**config.mk**
```make
export PLATFORM = asap7
export DESIGN_NAME = compare_window_stats
export DESIGN_NICKNAME = d
export VERILOG_FILES = /design/src/rtl/compare_window_stats.sv
export SDC_FILE = /design/constraint.sdc
export NUM_CORES = 1
export LEC_CHECK = 0
export BUFFER_PORTS_ARGS = -buffer_cell BUFx2_ASAP7_75t_R
export CORE_MARGIN = 1.2
export CORE_UTILIZATION = 40
export CORNER = TC
export DETAILED_ROUTE_END_ITERATION = 12
export PLACE_DENSITY = 0.71
export SLEW_MARGIN = 0
export SYNTH_ARGS = -nofsm -noshare
export SYNTH_HDL_FRONTEND = slang
export SYNTH_SLANG_ARGS = --single-unit
```
**constraint.sdc**
```tcl
# times in ps, capacitances in fF
create_clock -name clk -period 573 [get_ports clk]
set_clock_uncertainty 20 [all_clocks]
set_input_delay 114.6 -clock clk [delete_from_list [all_inputs] [get_ports clk]]
set_output_delay 114.6 -clock clk [all_outputs]
set_load 1 [all_outputs]
```
**src/rtl/compare_window_stats.sv**
```systemverilog
// compare_window_stats: cross-checks comparator flags against a local reference and
// reports EQ/GT/LT/error counts plus max A over each window of accepted samples.
module compare_window_stats #(
    parameter int WIDTH  = 4,
    parameter int WINDOW = 4,
    parameter int CNT_W  = 8
) (
    input  logic             clk,
    input  logic             rst_n,
    input  logic             clear,
    input  logic             in_valid,
    output logic             in_ready,
    input  logic [WIDTH-1:0] a,
    input  logic [WIDTH-1:0] b,
    input  logic             a_eq_b,
    input  logic             a_gt_b,
    input  logic             a_lt_b,
    output logic             out_valid,
    input  logic             out_ready,
    output logic [CNT_W-1:0] rpt_eq,
    output logic [CNT_W-1:0] rpt_gt,
    output logic [CNT_W-1:0] rpt_lt,
    output logic [CNT_W-1:0] rpt_err,
    output logic [WIDTH-1:0] rpt_max_a
);
    typedef enum logic {ACCUM, REPORT} state_t;

    state_t           state_q, state_d;
    logic [CNT_W-1:0] eq_q, eq_d, gt_q, gt_d, lt_q, lt_d, err_q, err_d, cnt_q, cnt_d;
    logic [WIDTH-1:0] max_q, max_d;
    logic [CNT_W-1:0] rpt_eq_q, rpt_eq_d, rpt_gt_q, rpt_gt_d, rpt_lt_q, rpt_lt_d;
    logic [CNT_W-1:0] rpt_err_q, rpt_err_d;
    logic [WIDTH-1:0] rpt_max_q, rpt_max_d;
    logic [2:0]       exp_f;
    logic             hit, accept, flush;

    assign in_ready  = state_q == ACCUM;
    assign out_valid = state_q == REPORT;
    assign rpt_eq    = rpt_eq_q;
    assign rpt_gt    = rpt_gt_q;
    assign rpt_lt    = rpt_lt_q;
    assign rpt_err   = rpt_err_q;
    assign rpt_max_a = rpt_max_q;

    assign exp_f  = {a == b, a > b, a < b};
    assign hit    = {a_eq_b, a_gt_b, a_lt_b} == exp_f;
    assign accept = in_valid && in_ready;
    // clear outranks both the accept and the report handshake
    assign flush  = clear || (out_valid && out_ready);

    always_comb begin
        state_d   = state_q;
        eq_d      = eq_q;
        gt_d      = gt_q;
        lt_d      = lt_q;
        err_d     = err_q;
        cnt_d     = cnt_q;
        max_d     = max_q;
        rpt_eq_d  = rpt_eq_q;
        rpt_gt_d  = rpt_gt_q;
        rpt_lt_d  = rpt_lt_q;
        rpt_err_d = rpt_err_q;
        rpt_max_d = rpt_max_q;
        if (flush) begin
            state_d = ACCUM;
            eq_d    = '0;
            gt_d    = '0;
            lt_d    = '0;
            err_d   = '0;
            cnt_d   = '0;
            max_d   = '0;
        end else if (accept) begin
            eq_d  = eq_q + CNT_W'(hit && exp_f[2]);
            gt_d  = gt_q + CNT_W'(hit && exp_f[1]);
            lt_d  = lt_q + CNT_W'(hit && exp_f[0]);
            err_d = err_q + CNT_W'(!hit);
            max_d = (cnt_q == '0 || a > max_q) ? a : max_q;
            cnt_d = cnt_q + 1'b1;
            if (cnt_d == CNT_W'(WINDOW)) begin
                state_d   = REPORT;
                rpt_eq_d  = eq_d;
                rpt_gt_d  = gt_d;
                rpt_lt_d  = lt_d;
                rpt_err_d = err_d;
                rpt_max_d = max_d;
            end
        end
    end

    always_ff @(posedge clk or negedge rst_n) begin
        if (!rst_n) begin
            state_q   <= ACCUM;
            eq_q      <= '0;
            gt_q      <= '0;
            lt_q      <= '0;
            err_q     <= '0;
            cnt_q     <= '0;
            max_q     <= '0;
            rpt_eq_q  <= '0;
            rpt_gt_q  <= '0;
            rpt_lt_q  <= '0;
            rpt_err_q <= '0;
            rpt_max_q <= '0;
        end else begin
            state_q   <= state_d;
            eq_q      <= eq_d;
            gt_q      <= gt_d;
            lt_q      <= lt_d;
            err_q     <= err_d;
            cnt_q     <= cnt_d;
            max_q     <= max_d;
            rpt_eq_q  <= rpt_eq_d;
            rpt_gt_q  <= rpt_gt_d;
            rpt_lt_q  <= rpt_lt_d;
            rpt_err_q <= rpt_err_d;
            rpt_max_q <= rpt_max_d;
        end
    end
endmodule
```
==> results of run 1 <==
## sequential cells by signal, indices dropped and copies added (netlist names)
signal,cells
rpt_err,8
rpt_eq,8
err_q,8
out_valid,1
rpt_gt,8
rpt_lt,8
rpt_max_a,4
max_q,4
lt_q,8
gt_q,8
cnt_q,8
eq_q,8
## power groups by stage
stage | Sequential, mW | Combinational (mW) | Clock, mW
floorplan | 0.191 | 0.0977 | 0
global placement | 0.196 | 0.132 | 0
detailed placement | 0.196 | 0.133 | 0
CTS | 0.192 | 0.134 | 0.124
global route | 0.194 | 0.141 | 0.129
finish | 0.192 | 0.132 | 0.122
## cell usage in the layout, fill, tap and decap left out, drive strengths merged, types with 3 or more instances in the layout
cell type  count
DFFASRHQN     81
TIEHI         81
BUF           72
INV           62
AO21          53
NOR2          42
OA21          28
OAI21         27
OR3           20
XNOR2         18
NAND2         16
AND3          12
OAI22         12
OR4           10
OR2            9
AND2           9
XOR2           9
AOI21          8
AO32           6
AND4           6
OA211          4
AO22           3
OR5            3
## path summary, 6_finish.rpt
kind | slack [ps] | startpoint | depth (start not counted) | end
min | 37 | rpt_lt[3]$_DFFE_PN0P_ | 1 | rpt_lt[3]$_DFFE_PN0P_
min reg2reg | 37 | rpt_lt[3]$_DFFE_PN0P_ | 1 | rpt_lt[3]$_DFFE_PN0P_
max in group asynchronous | 352 | rst_n | 2 | rpt_err[3]$_DFFE_PN0P_
min in group asynchronous | 43 | rst_n | 1 | rpt_eq[6]$_DFFE_PN0P_
max reg2reg | 172 | cnt_q[0]$_DFFE_PN0P_ | 7 | rpt_gt[1]$_DFFE_PN0P_
max | 171 | a[2] | 8 | rpt_eq[7]$_DFFE_PN0P_
## cell type report
cell class                 count  area [um2]  area share [%]
multi-input combinational    306        32.7            41.5
sequential                    81        30.7            39.0
timing repair buffer          57        4.27            5.43
tie                           81        3.54            4.50
tap                           94        2.74            3.48
inverter                      62        2.71            3.45
clock buffer                  15        2.06            2.61
## routing by layer
layer | wire length, um | vias up | part of all wire (%) | track usage [%]
M1 | - | 1768 | - | -
M2 | 490 | 2648 | 38 | 14.9
M3 | 638 | 233 | 50 | 13.0
M4 | 100 | 48 | 7.8 | 1.66
M5 | 50 | 0 | 3.9 | 2.67
M6 | 0 | 0 | 0 | 0
M7 | 0 | - | 0 | 0
## per-stage QoR
step                      util (%)  hold WS, ps  setup slack (ps)
after floorplan                  -         35.1               153
after global placement        46.6         37.3               114
after detailed placement      46.6         37.5               110
after CTS                     47.8         36.9               172
after global routing          47.8         37.9               162
final                         47.8         36.9               171
## worst max-delay path: stages
cell and delay, ps:
BUFx2 22, XNOR2x1 28, AND4x2 47, NAND2x2 21, OR4x1 64, OR5x1 67
XOR2x2 40, AO21x2 20
## kinds of logic after synthesis
| logic type | after synthesis | share of synthesized area, % |
|---|---|---|
| AO/OA/AOI/OAI | 148 | 23.7 |
| other | 1 | 0.0642 |
| XOR/XNOR | 27 | 6.44 |
| flip-flops | 81 | 45.0 |
| buffers and inverters | 89 | 6.99 |
| AND/OR/NAND/NOR | 131 | 17.8 |
==> results_dict.tcl, run 1 <==
set metrics [dict create \
    outcome "finished, final reports clean" \
    drt-pass1-iter-count 4 \
    cts_setup_buffers 0 \
    synth_area_leaders "DFFASRHQNx1 45%, AO21x1 6.7%, NOR2x1 5.4%" \
    synth-async-reset-ratio_pct 100 \
    fin_cells 696 \
    post-route-period-util_pct 70.1 \
    yosysTopAreaCell "DFFASRHQNx1" \
    routedWlPerCell_um 1.84 \
    routed_via_density 6.75 \
    worst_setup_path_end_kind "flip-flop" \
    grt_pass1_wl_um 2100 \
    critPathKind "in2reg" \
    intPower_mw 0.304 \
    ys_ff_latch 81 \
    drv_slew 0 \
    grt_pass1_vias 4332 \
    cts_resized 0 \
    area_growth_pct 15.4 \
    seqPwrFrac_pct 43.1 \
    num_vias 4697 \
    diodes 0 \
    combPwrFrac_pct 29.6 \
    synth-warning-count 1 \
    die_y_um 15.5 \
    power_mw 0.445 \
    insertion_delay_ps 64 \
    htree_levels 3 \
    rsz0062_at_grt "false" \
    synth_common_cells "81 x DFFASRHQNx1, 62 x INVx1, 52 x AO21x1" \
    cts_hold_buf 0 \
    p_leak_nw 54.5 \
    cts.path.max_buffers 2 \
    syn_inst 477 \
    hold_viol_final 0 \
    dieArea_um2 239 \
    tns_ps 0 \
    cp_data_arrival_time_ps 428 \
    globalRouteOverflowTotal 0 \
    portBuffers 53 \
    path_clk_slew_ps 25 \
    setup_viol 0 \
    design_area_um2 78.7 \
    power.switching_mw 0.141 \
    vdd.ir_drop.worst_mv 1.51 \
    grt_max_degree 56 \
    maxCapViolCount 0 \
    crit_required_ps 599 \
    swShare_pct 31.7 \
    die_x_um 15.5 \
    cts_made_buffers 9 \
    p_clk_share_pct 27.4 \
    hold_path_class "reg2reg" \
    nets 614 \
    drcViolationCount 0 \
    yosysTopAreaCellShare_pct 45.0 \
    cts_tree "done" \
    cts.sinks 81 \
    cp_max_fo 9 \
    route.final.wire_length_um 1280 \
    place.gp.congestion 0.520 \
    synth-main-ff-cell "DFFASRHQNx1" \
    dp.cells 681 \
    grt_usage_pct 6.60 \
    drive_gt1_share_pct 25.9 \
    slew_headroom_pct 40.6 \
    yosysMostFrequentCell "DFFASRHQNx1" \
    hpwl_um 916 \
    fmax_mhz 2490 \
    first_iter_violations 125 \
    period_needed_ps 402 \
    syn_area_um2 68.2 \
    start_util_pct 41.5 \
    place_area_um2 76.6 \
    synth_cell_type_count 37 \
    ios 54 \
    nFillCells 864 \
    syn_area_per_cell_um2 0.143 \
    power_density_mw_per_mm2 5660 \
    ys_seq_area_share_pct 45.0 \
    worstMarginPinSlew_ps 190 \
    postRouteAntennaNets 0 \
    start_kind "primary input" \
    root_buffer "BUFx4" \
    core_area_um2 164 \
    rows 47 \
]
No activity file was read; power rests on OpenSTA's default activity.
==> run 2: changes to the inputs <==
--- a/config.mk
+++ b/config.mk
@@ -10,7 +10,7 @@
 export CORE_UTILIZATION = 40
 export CORNER = TC
 export DETAILED_ROUTE_END_ITERATION = 12
-export PLACE_DENSITY = 0.71
+export PLACE_DENSITY = 0.73
 export SLEW_MARGIN = 0
 export SYNTH_ARGS = -nofsm -noshare
 export SYNTH_HDL_FRONTEND = slang
==> constraint.sdc (replaced) <==
# times in ps, capacitances in fF
create_clock -name clk -period 320 [get_ports clk]
set_clock_uncertainty 20 [all_clocks]
set_input_delay 64 -clock clk [delete_from_list [all_inputs] [get_ports clk]]
set_output_delay 64 -clock clk [all_outputs]
set_load 1 [all_outputs]
==> run 2 against run 1 <==
- count of clock-buffer cells in the layout fell by 2
- worst setup slack got worse by 180 ps
- critical path type is now reg2reg
- largest cell class unchanged
- register-to-register slack got worse by 180 ps
- largest power group unchanged
- sequential share of layout area fell by 3.1 points
- critical path depth fell by 1
- via count rose by 5.5%
- cell area rose by 8.7%
- first-iteration DRC count fell by 23%
- utilization rose by 4.1 points
- wire length rose by 6.9%
- critical endpoint is now rpt_gt[1]$_DFFE_PN0P_
- combinational power rose by 100%
- the flow now finishes with violations (negative setup slack)
==> results_dict.tcl, run 2 (same netlist as run 1, synthesis figures left out) <==
set metrics [dict create \
    outcome "complete, but fails checks" \
    failed_checks "negative setup slack" \
    worstMarginPinSlew_ps 112 \
    place_area_um2 82.8 \
    first_iter_violations 96 \
    diodes 0 \
    rsz0062_at_grt "true" \
    routed_via_density 6.46 \
    worstRegToRegCells 7 \
    rrSetupSlack_ps -9 \
    path_clk_slew_ps 25 \
    die_x_um 15.5 \
    cp_max_fo 8 \
    grt_pass1_wl_um 2250 \
    die_y_um 15.5 \
    cts.path.max_buffers 2 \
    grt_usage_pct 7.13 \
    maxCapViolCount 0 \
    root_buffer "BUFx4" \
    design_area_um2 85.5 \
    num_vias 4956 \
    period_needed_ps 329 \
    place.gp.congestion 0.539 \
    nets 685 \
    insertion_delay_ps 65 \
    nFillCells 853 \
    slew_headroom_pct 64.9 \
    drive_gt1_share_pct 34.6 \
    cts.sinks 81 \
    cts_made_buffers 9 \
    drv_slew 0 \
    start_kind "flip-flop" \
    pre_cts_ws_ps -49.0 \
    critPathKind "reg2reg" \
    r2r-start "cnt_q[4]$_DFFE_PN0P_" \
    globalRouteOverflowTotal 0 \
    routedWlPerCell_um 1.78 \
    route.final.wire_length_um 1370 \
    r2r-end "rpt_gt[1]$_DFFE_PN0P_" \
    hold_ws_ps 8.25 \
    worst_slack_ps -9.00 \
    hpwl_um 1040 \
    core_area_um2 164 \
    fmax_mhz 3040 \
    post-route-period-util_pct 103 \
    area_growth_pct 25.4 \
    postRouteAntennaNets 0 \
    grt_pass1_vias 4699 \
    power_density_mw_per_mm2 9180 \
    p_leak_nw 68.6 \
    ios 54 \
    layout_common_cells "81 x DFFASRHQNx1, 81 x TIEHIx1, 62 x INVx1" \
    grt_max_degree 33 \
    setup_viol 20 \
    vdd.ir_drop.worst_mv 2.43 \
    crit_required_ps 347 \
    tns_ps -119 \
    start_util_pct 41.5 \
    cts_tree "done" \
    portBuffers 53 \
    worst_setup_path_end_kind "flip-flop" \
    cp_data_arrival_time_ps 356 \
    rows 47 \
    htree_levels 3 \
    fin_cells 767 \
    drcViolationCount 0 \
    hold_path_class "in2async" \
    drt-pass1-iter-count 4 \
    dieArea_um2 239 \
    hold_viol_final 0 \
    dp.cells 744 \
]
## run 2: what timing repair did
item / in CTS / in global routing
gates resized for setup: 10 / 2
setup buffers: 2 / 5
pin swaps: 1 / 4
hold endpoints to repair: 23 / 0
hold buffers: 1 / 0
setup endpoints to repair: 33 / 33
## run 2: worst max-delay path, stage by stage (launching register included)
cell and delay [ps]:
DFFASRHQNx1 64, OR5x1 62, OR4x1 41, OA21x2 23
NOR2x2 25, BUFx6f 30, OA21x2 25, AO21x1 18
## run 2: per-layer routing
metal | up-vias | wire [um] | track usage [%]
M7 | - | 0 | 0
M6 | 0 | 0 | 0
M5 | 0 | 47 | 2.72
M4 | 48 | 120 | 1.62
M3 | 242 | 698 | 14.5
M2 | 2757 | 502 | 15.8
M1 | 1909 | - | -
## run 2: metrics by stage
step           utilization (%)  power (mW)
2_1_floorplan                -       0.518
3_3_place_gp              50.3       0.606
3_5_place_dp              50.3       0.610
4_1_cts                   51.7       0.789
5_1_grt                   52.0       0.818
6_report                  52.0       0.785
## run 2: final cells by class
| type | count | area [um2] | share of cell area, % |
|---|---|---|---|
| timing repair buffer | 128 | 11.3 | 13.2 |
| tie | 81 | 3.54 | 4.14 |
| clock buffer | 13 | 1.44 | 1.69 |
| tap | 94 | 2.74 | 3.21 |
| multi-input combinational | 306 | 32.9 | 38.5 |
| inverter | 62 | 2.71 | 3.17 |
| sequential | 81 | 30.7 | 35.9 |
| clock inverter | 2 | 0.146 | 0.171 |
## run 2: how the worst max path moves through the flow
stage,startpoint,end,cells past startpoint
6_report,cnt_q[4]$_DFFE_PN0P_,rpt_gt[1]$_DFFE_PN0P_,7
5_1_grt,cnt_q[4]$_DFFE_PN0P_,rpt_gt[1]$_DFFE_PN0P_,7
4_1_cts,cnt_q[0]$_DFFE_PN0P_,rpt_gt[1]$_DFFE_PN0P_,7
3_5_place_dp,b[2],rpt_eq[6]$_DFFE_PN0P_,8
3_3_place_gp,a[2],rpt_eq[6]$_DFFE_PN0P_,8
2_1_floorplan,b[2],rpt_eq[7]$_DFFE_PN0P_,8
## run 2: power breakdown
| part | internal [mW] | switching, mW | total [mW] | leakage (nW) |
|---|---|---|---|---|
| Combinational | 0.143 | 0.121 | 0.265 | 53.4 |
| Sequential | 0.298 | 0.0399 | 0.338 | 13.3 |
| Clock | 0.0826 | 0.0991 | 0.182 | 1.91 |
| Total | 0.524 | 0.261 | 0.785 | 68.6 |
==> run 3: changes to the inputs <==
--- a/config.mk
+++ b/config.mk
@@ -5,12 +5,13 @@
 export SDC_FILE = /design/constraint.sdc
 export NUM_CORES = 1
 export LEC_CHECK = 0
-export BUFFER_PORTS_ARGS = -buffer_cell BUFx2_ASAP7_75t_R
-export CORE_MARGIN = 1.2
+export ABC_AREA = 1
+export CORE_MARGIN = 1
 export CORE_UTILIZATION = 40
 export CORNER = TC
 export DETAILED_ROUTE_END_ITERATION = 12
-export PLACE_DENSITY = 0.73
+export DONT_BUFFER_PORTS = 1
+export PLACE_DENSITY = 0.7
 export SLEW_MARGIN = 0
 export SYNTH_ARGS = -nofsm -noshare
 export SYNTH_HDL_FRONTEND = slang
==> run 3 against run 2 <==
- the run still ends with negative setup slack unresolved
- critical path depth rose by 3
- combinational power fell by 34%
- worst setup slack got worse by 22 ps
- non-clock buffer count fell by 68
- total power fell by 16%
- via count fell by 7.2%
- cell area rose by 0.99%
- global-route usage rose by 0.25 points
- die area fell by 2.1%
==> results_dict.tcl, run 3 <==
set metrics [dict create \
    cp.depth 10 \
    grt_usage_pct 7.37 \
    fmax_mhz 2850 \
    hold_path_class "in2async" \
    rows 48 \
    syn_inst 498 \
    design_area_um2 86.4 \
    die_y_um 15.3 \
    fin_cells 730 \
    period_needed_ps 351 \
    worstRegToRegCells 10 \
    critPathKind "reg2reg" \
    ios 54 \
    synth_common_cells "90 x INVx1, 81 x DFFASRHQNx1, 64 x NAND2x1" \
    dieArea_um2 234 \
    synth-main-ff-cell "DFFASRHQNx1" \
    grt_max_degree 82 \
    rsz0062_at_grt "true" \
    area_growth_pct 22.2 \
    failed_checks "negative setup slack" \
    dr_wl_m4_um 125 \
    vdd.ir_drop.worst_mv 2.47 \
    cp_data_arrival_time_ps 377 \
    seqPwrFrac_pct 42.8 \
    drt-pass1-iter-count 4 \
    portBuffers 0 \
    drive_gt1_share_pct 22.6 \
    tns_ps -921 \
    start_util_pct 41.2 \
    yosysTopAreaCellShare_pct 43.4 \
    nets 646 \
    synth_comb_area_leader "simple AND/OR/NAND/NOR gates" \
    outcome "complete, but fails checks" \
    hold_viol_final 0 \
    insertion_delay_ps 65 \
    ys_ff_latch 81 \
    num_vias 4598 \
    first_iter_violations 83 \
    syn_area_um2 70.7 \
    start_kind "flip-flop" \
    synth_area_leaders "DFFASRHQNx1 43%, OAI21x1 8.4%, NAND2x1 7.9%" \
    drcViolationCount 0 \
    power_density_mw_per_mm2 7630 \
    die_x_um 15.3 \
    yosysTopAreaCell "DFFASRHQNx1" \
    power.switching_mw 0.228 \
    routed-wl-m3_um 658 \
    slew_headroom_pct 49.2 \
    cts_tree "done" \
    maxCapViolCount 0 \
    pre_cts_ws_ps -47.9 \
    cp_max_fo 7 \
    cts_made_buffers 9 \
    synth-async-reset-ratio_pct 100 \
    wl_m2_um 494 \
    crit_family "simple AND/OR/NAND/NOR gates" \
    root_buffer "BUFx4" \
    routedWlPerCell_um 1.80 \
    path_buf_inv 4 \
    layout_common_cells "90 x INVx1, 81 x DFFASRHQNx1, 81 x TIEHIx1" \
    synth_fa_ha_area_share_pct 0 \
    grt_pass1_vias 4502 \
    p_clk_share_pct 30.5 \
    synth-warning-count 1 \
    htree_levels 3 \
    routed_via_density 6.30 \
    path_cells "OR2x2 -> OR5x1 -> BUFx3 -> NOR2x1 -> XOR2x2 -> AND3x4 -> BUFx3 -> BUFx6f -> BUFx3 -> OAI21x1" \
    slowest_stage "DFFASRHQNx1" \
    route.final.wire_length_um 1310 \
    worst_setup_path_end_kind "flip-flop" \
    ys_seq_area_share_pct 43.4 \
    cp_common_cell "BUFx3" \
    cts.path.max_buffers 2 \
    yosys.area_share.simple_pct 23.3 \
    worstMarginPinSlew_ps 163 \
    combPwrFrac_pct 26.7 \
    intPower_mw 0.431 \
    swShare_pct 34.6 \
    dp.cells 702 \
    diodes 0 \
    setup_viol 36 \
    fin_util_pct 50.4 \
    cts.sinks 81 \
    syn_area_per_cell_um2 0.142 \
    crit_required_ps 346 \
    postRouteAntennaNets 0 \
    worst_slack_ps -31.3 \
    max_stage_delay_ps 64 \
    grt_pass1_wl_um 2190 \
    synth-xor-area-share_pct 6.04 \
    synth_cell_type_count 33 \
    drv_slew 0 \
    p_leak_nw 65.6 \
    globalRouteOverflowTotal 0 \
    path_clk_slew_ps 25 \
    core_area_um2 171 \
    hpwl_um 997 \
    synth-compound-area-share_pct 19.2 \
    nFillCells 826 \
    place.gp.congestion 0.536 \
    place_area_um2 80.9 \
    post-route-period-util_pct 110 \
    final_common_cell "INVx1" \
    yosysMostFrequentCell "INVx1" \
]
-- run 3: cell count changes in the layout (fill, tap and decap cells not counted), sizes merged, moves of 10 or more --
cell   change
NAND2     +52
OR3       -11
INV       +29
AOI21     +17
NAND3     +12
OAI21     +24
BUF       -67
OR4       -10
AO21      -48
XNOR2     -11
OA21      -24
XOR2      +10
-- run 3: final timing paths --
path	endpoint	slack, ps	from
worst max-delay path	rpt_max_a[3]$_DFFE_PN0P_	-31	cnt_q[1]$_DFFE_PN0P_
min in group clk	rpt_max_a[1]$_DFFE_PN0P_	5	a[1]
worst max register to register	rpt_max_a[3]$_DFFE_PN0P_	-31	cnt_q[1]$_DFFE_PN0P_
worst min-delay path	rpt_lt[5]$_DFFE_PN0P_	2	rst_n
worst min register to register	rpt_lt[0]$_DFFE_PN0P_	36	rpt_lt[0]$_DFFE_PN0P_
max in group asynchronous	err_q[1]$_DFFE_PN0P_	230	rst_n
-- run 3: metrics by stage --
stage               hold slack (ps)  total power [mW]
floorplan                      22.8             0.428
global placement               25.9             0.449
detailed placement             25.5             0.451
CTS                            2.79             0.665
global route                  0.270             0.686
finish                         2.41             0.659
-- run 3: cells by family (layout without fill, tap and decap cells) --
group           Yosys count  after routing
compound gates          114            114
other cells               1             81
xor+xnor                 26             26
simple gates            165            165
buf+inv                 111            167
flops                    81             81
-- run 3: final cells by class --
cell class | instances | area (um2) | area share [%]
inverter | 92 | 4.08 | 4.73
tap | 96 | 2.80 | 3.24
clock inverter | 1 | 0.0729 | 0.0844
tie | 81 | 3.54 | 4.10
multi-input combinational | 305 | 36.1 | 41.8
sequential | 81 | 30.7 | 35.6
clock buffer | 14 | 1.75 | 2.03
timing repair buffer | 60 | 7.32 | 8.48
-- run 3: metal layers --
| layer | share of wire [%] | GRT usage (%) |
|---|---|---|
| M7 | 0 | 0 |
| M6 | 0 | 0 |
| M3 | 50 | 14.6 |
| M5 | 2.5 | 2.10 |
| M4 | 9.5 | 2.39 |
| M2 | 38 | 17.1 |
-- run 3: timing repair --
item	in CTS	in global routing
hold buffers	3	0
pin swaps	4	2
setup endpoints to repair	36	36
setup buffers	7	2
hold endpoints to repair	82	0
gates cloned	1	0
-- run 3: worst register-to-register path, stage by stage, from the launching register on --
cell	delay (ps)
DFFASRHQNx1	64
OR2x2	29
OR5x1	46
BUFx3	24
NOR2x1	10
XOR2x2	31
AND3x4	27
BUFx3	24
BUFx6f	25
BUFx3	22
OAI21x1	12
-- run 3: power by group through the flow --
stage	combinational [mW]	clock (mW)	sequential [mW]
2_1_floorplan	0.141	0	0.287
3_3_place_gp	0.160	0	0.289
3_5_place_dp	0.162	0	0.289
4_1_cts	0.179	0.203	0.282
5_1_grt	0.188	0.214	0.284
6_report	0.176	0.201	0.282
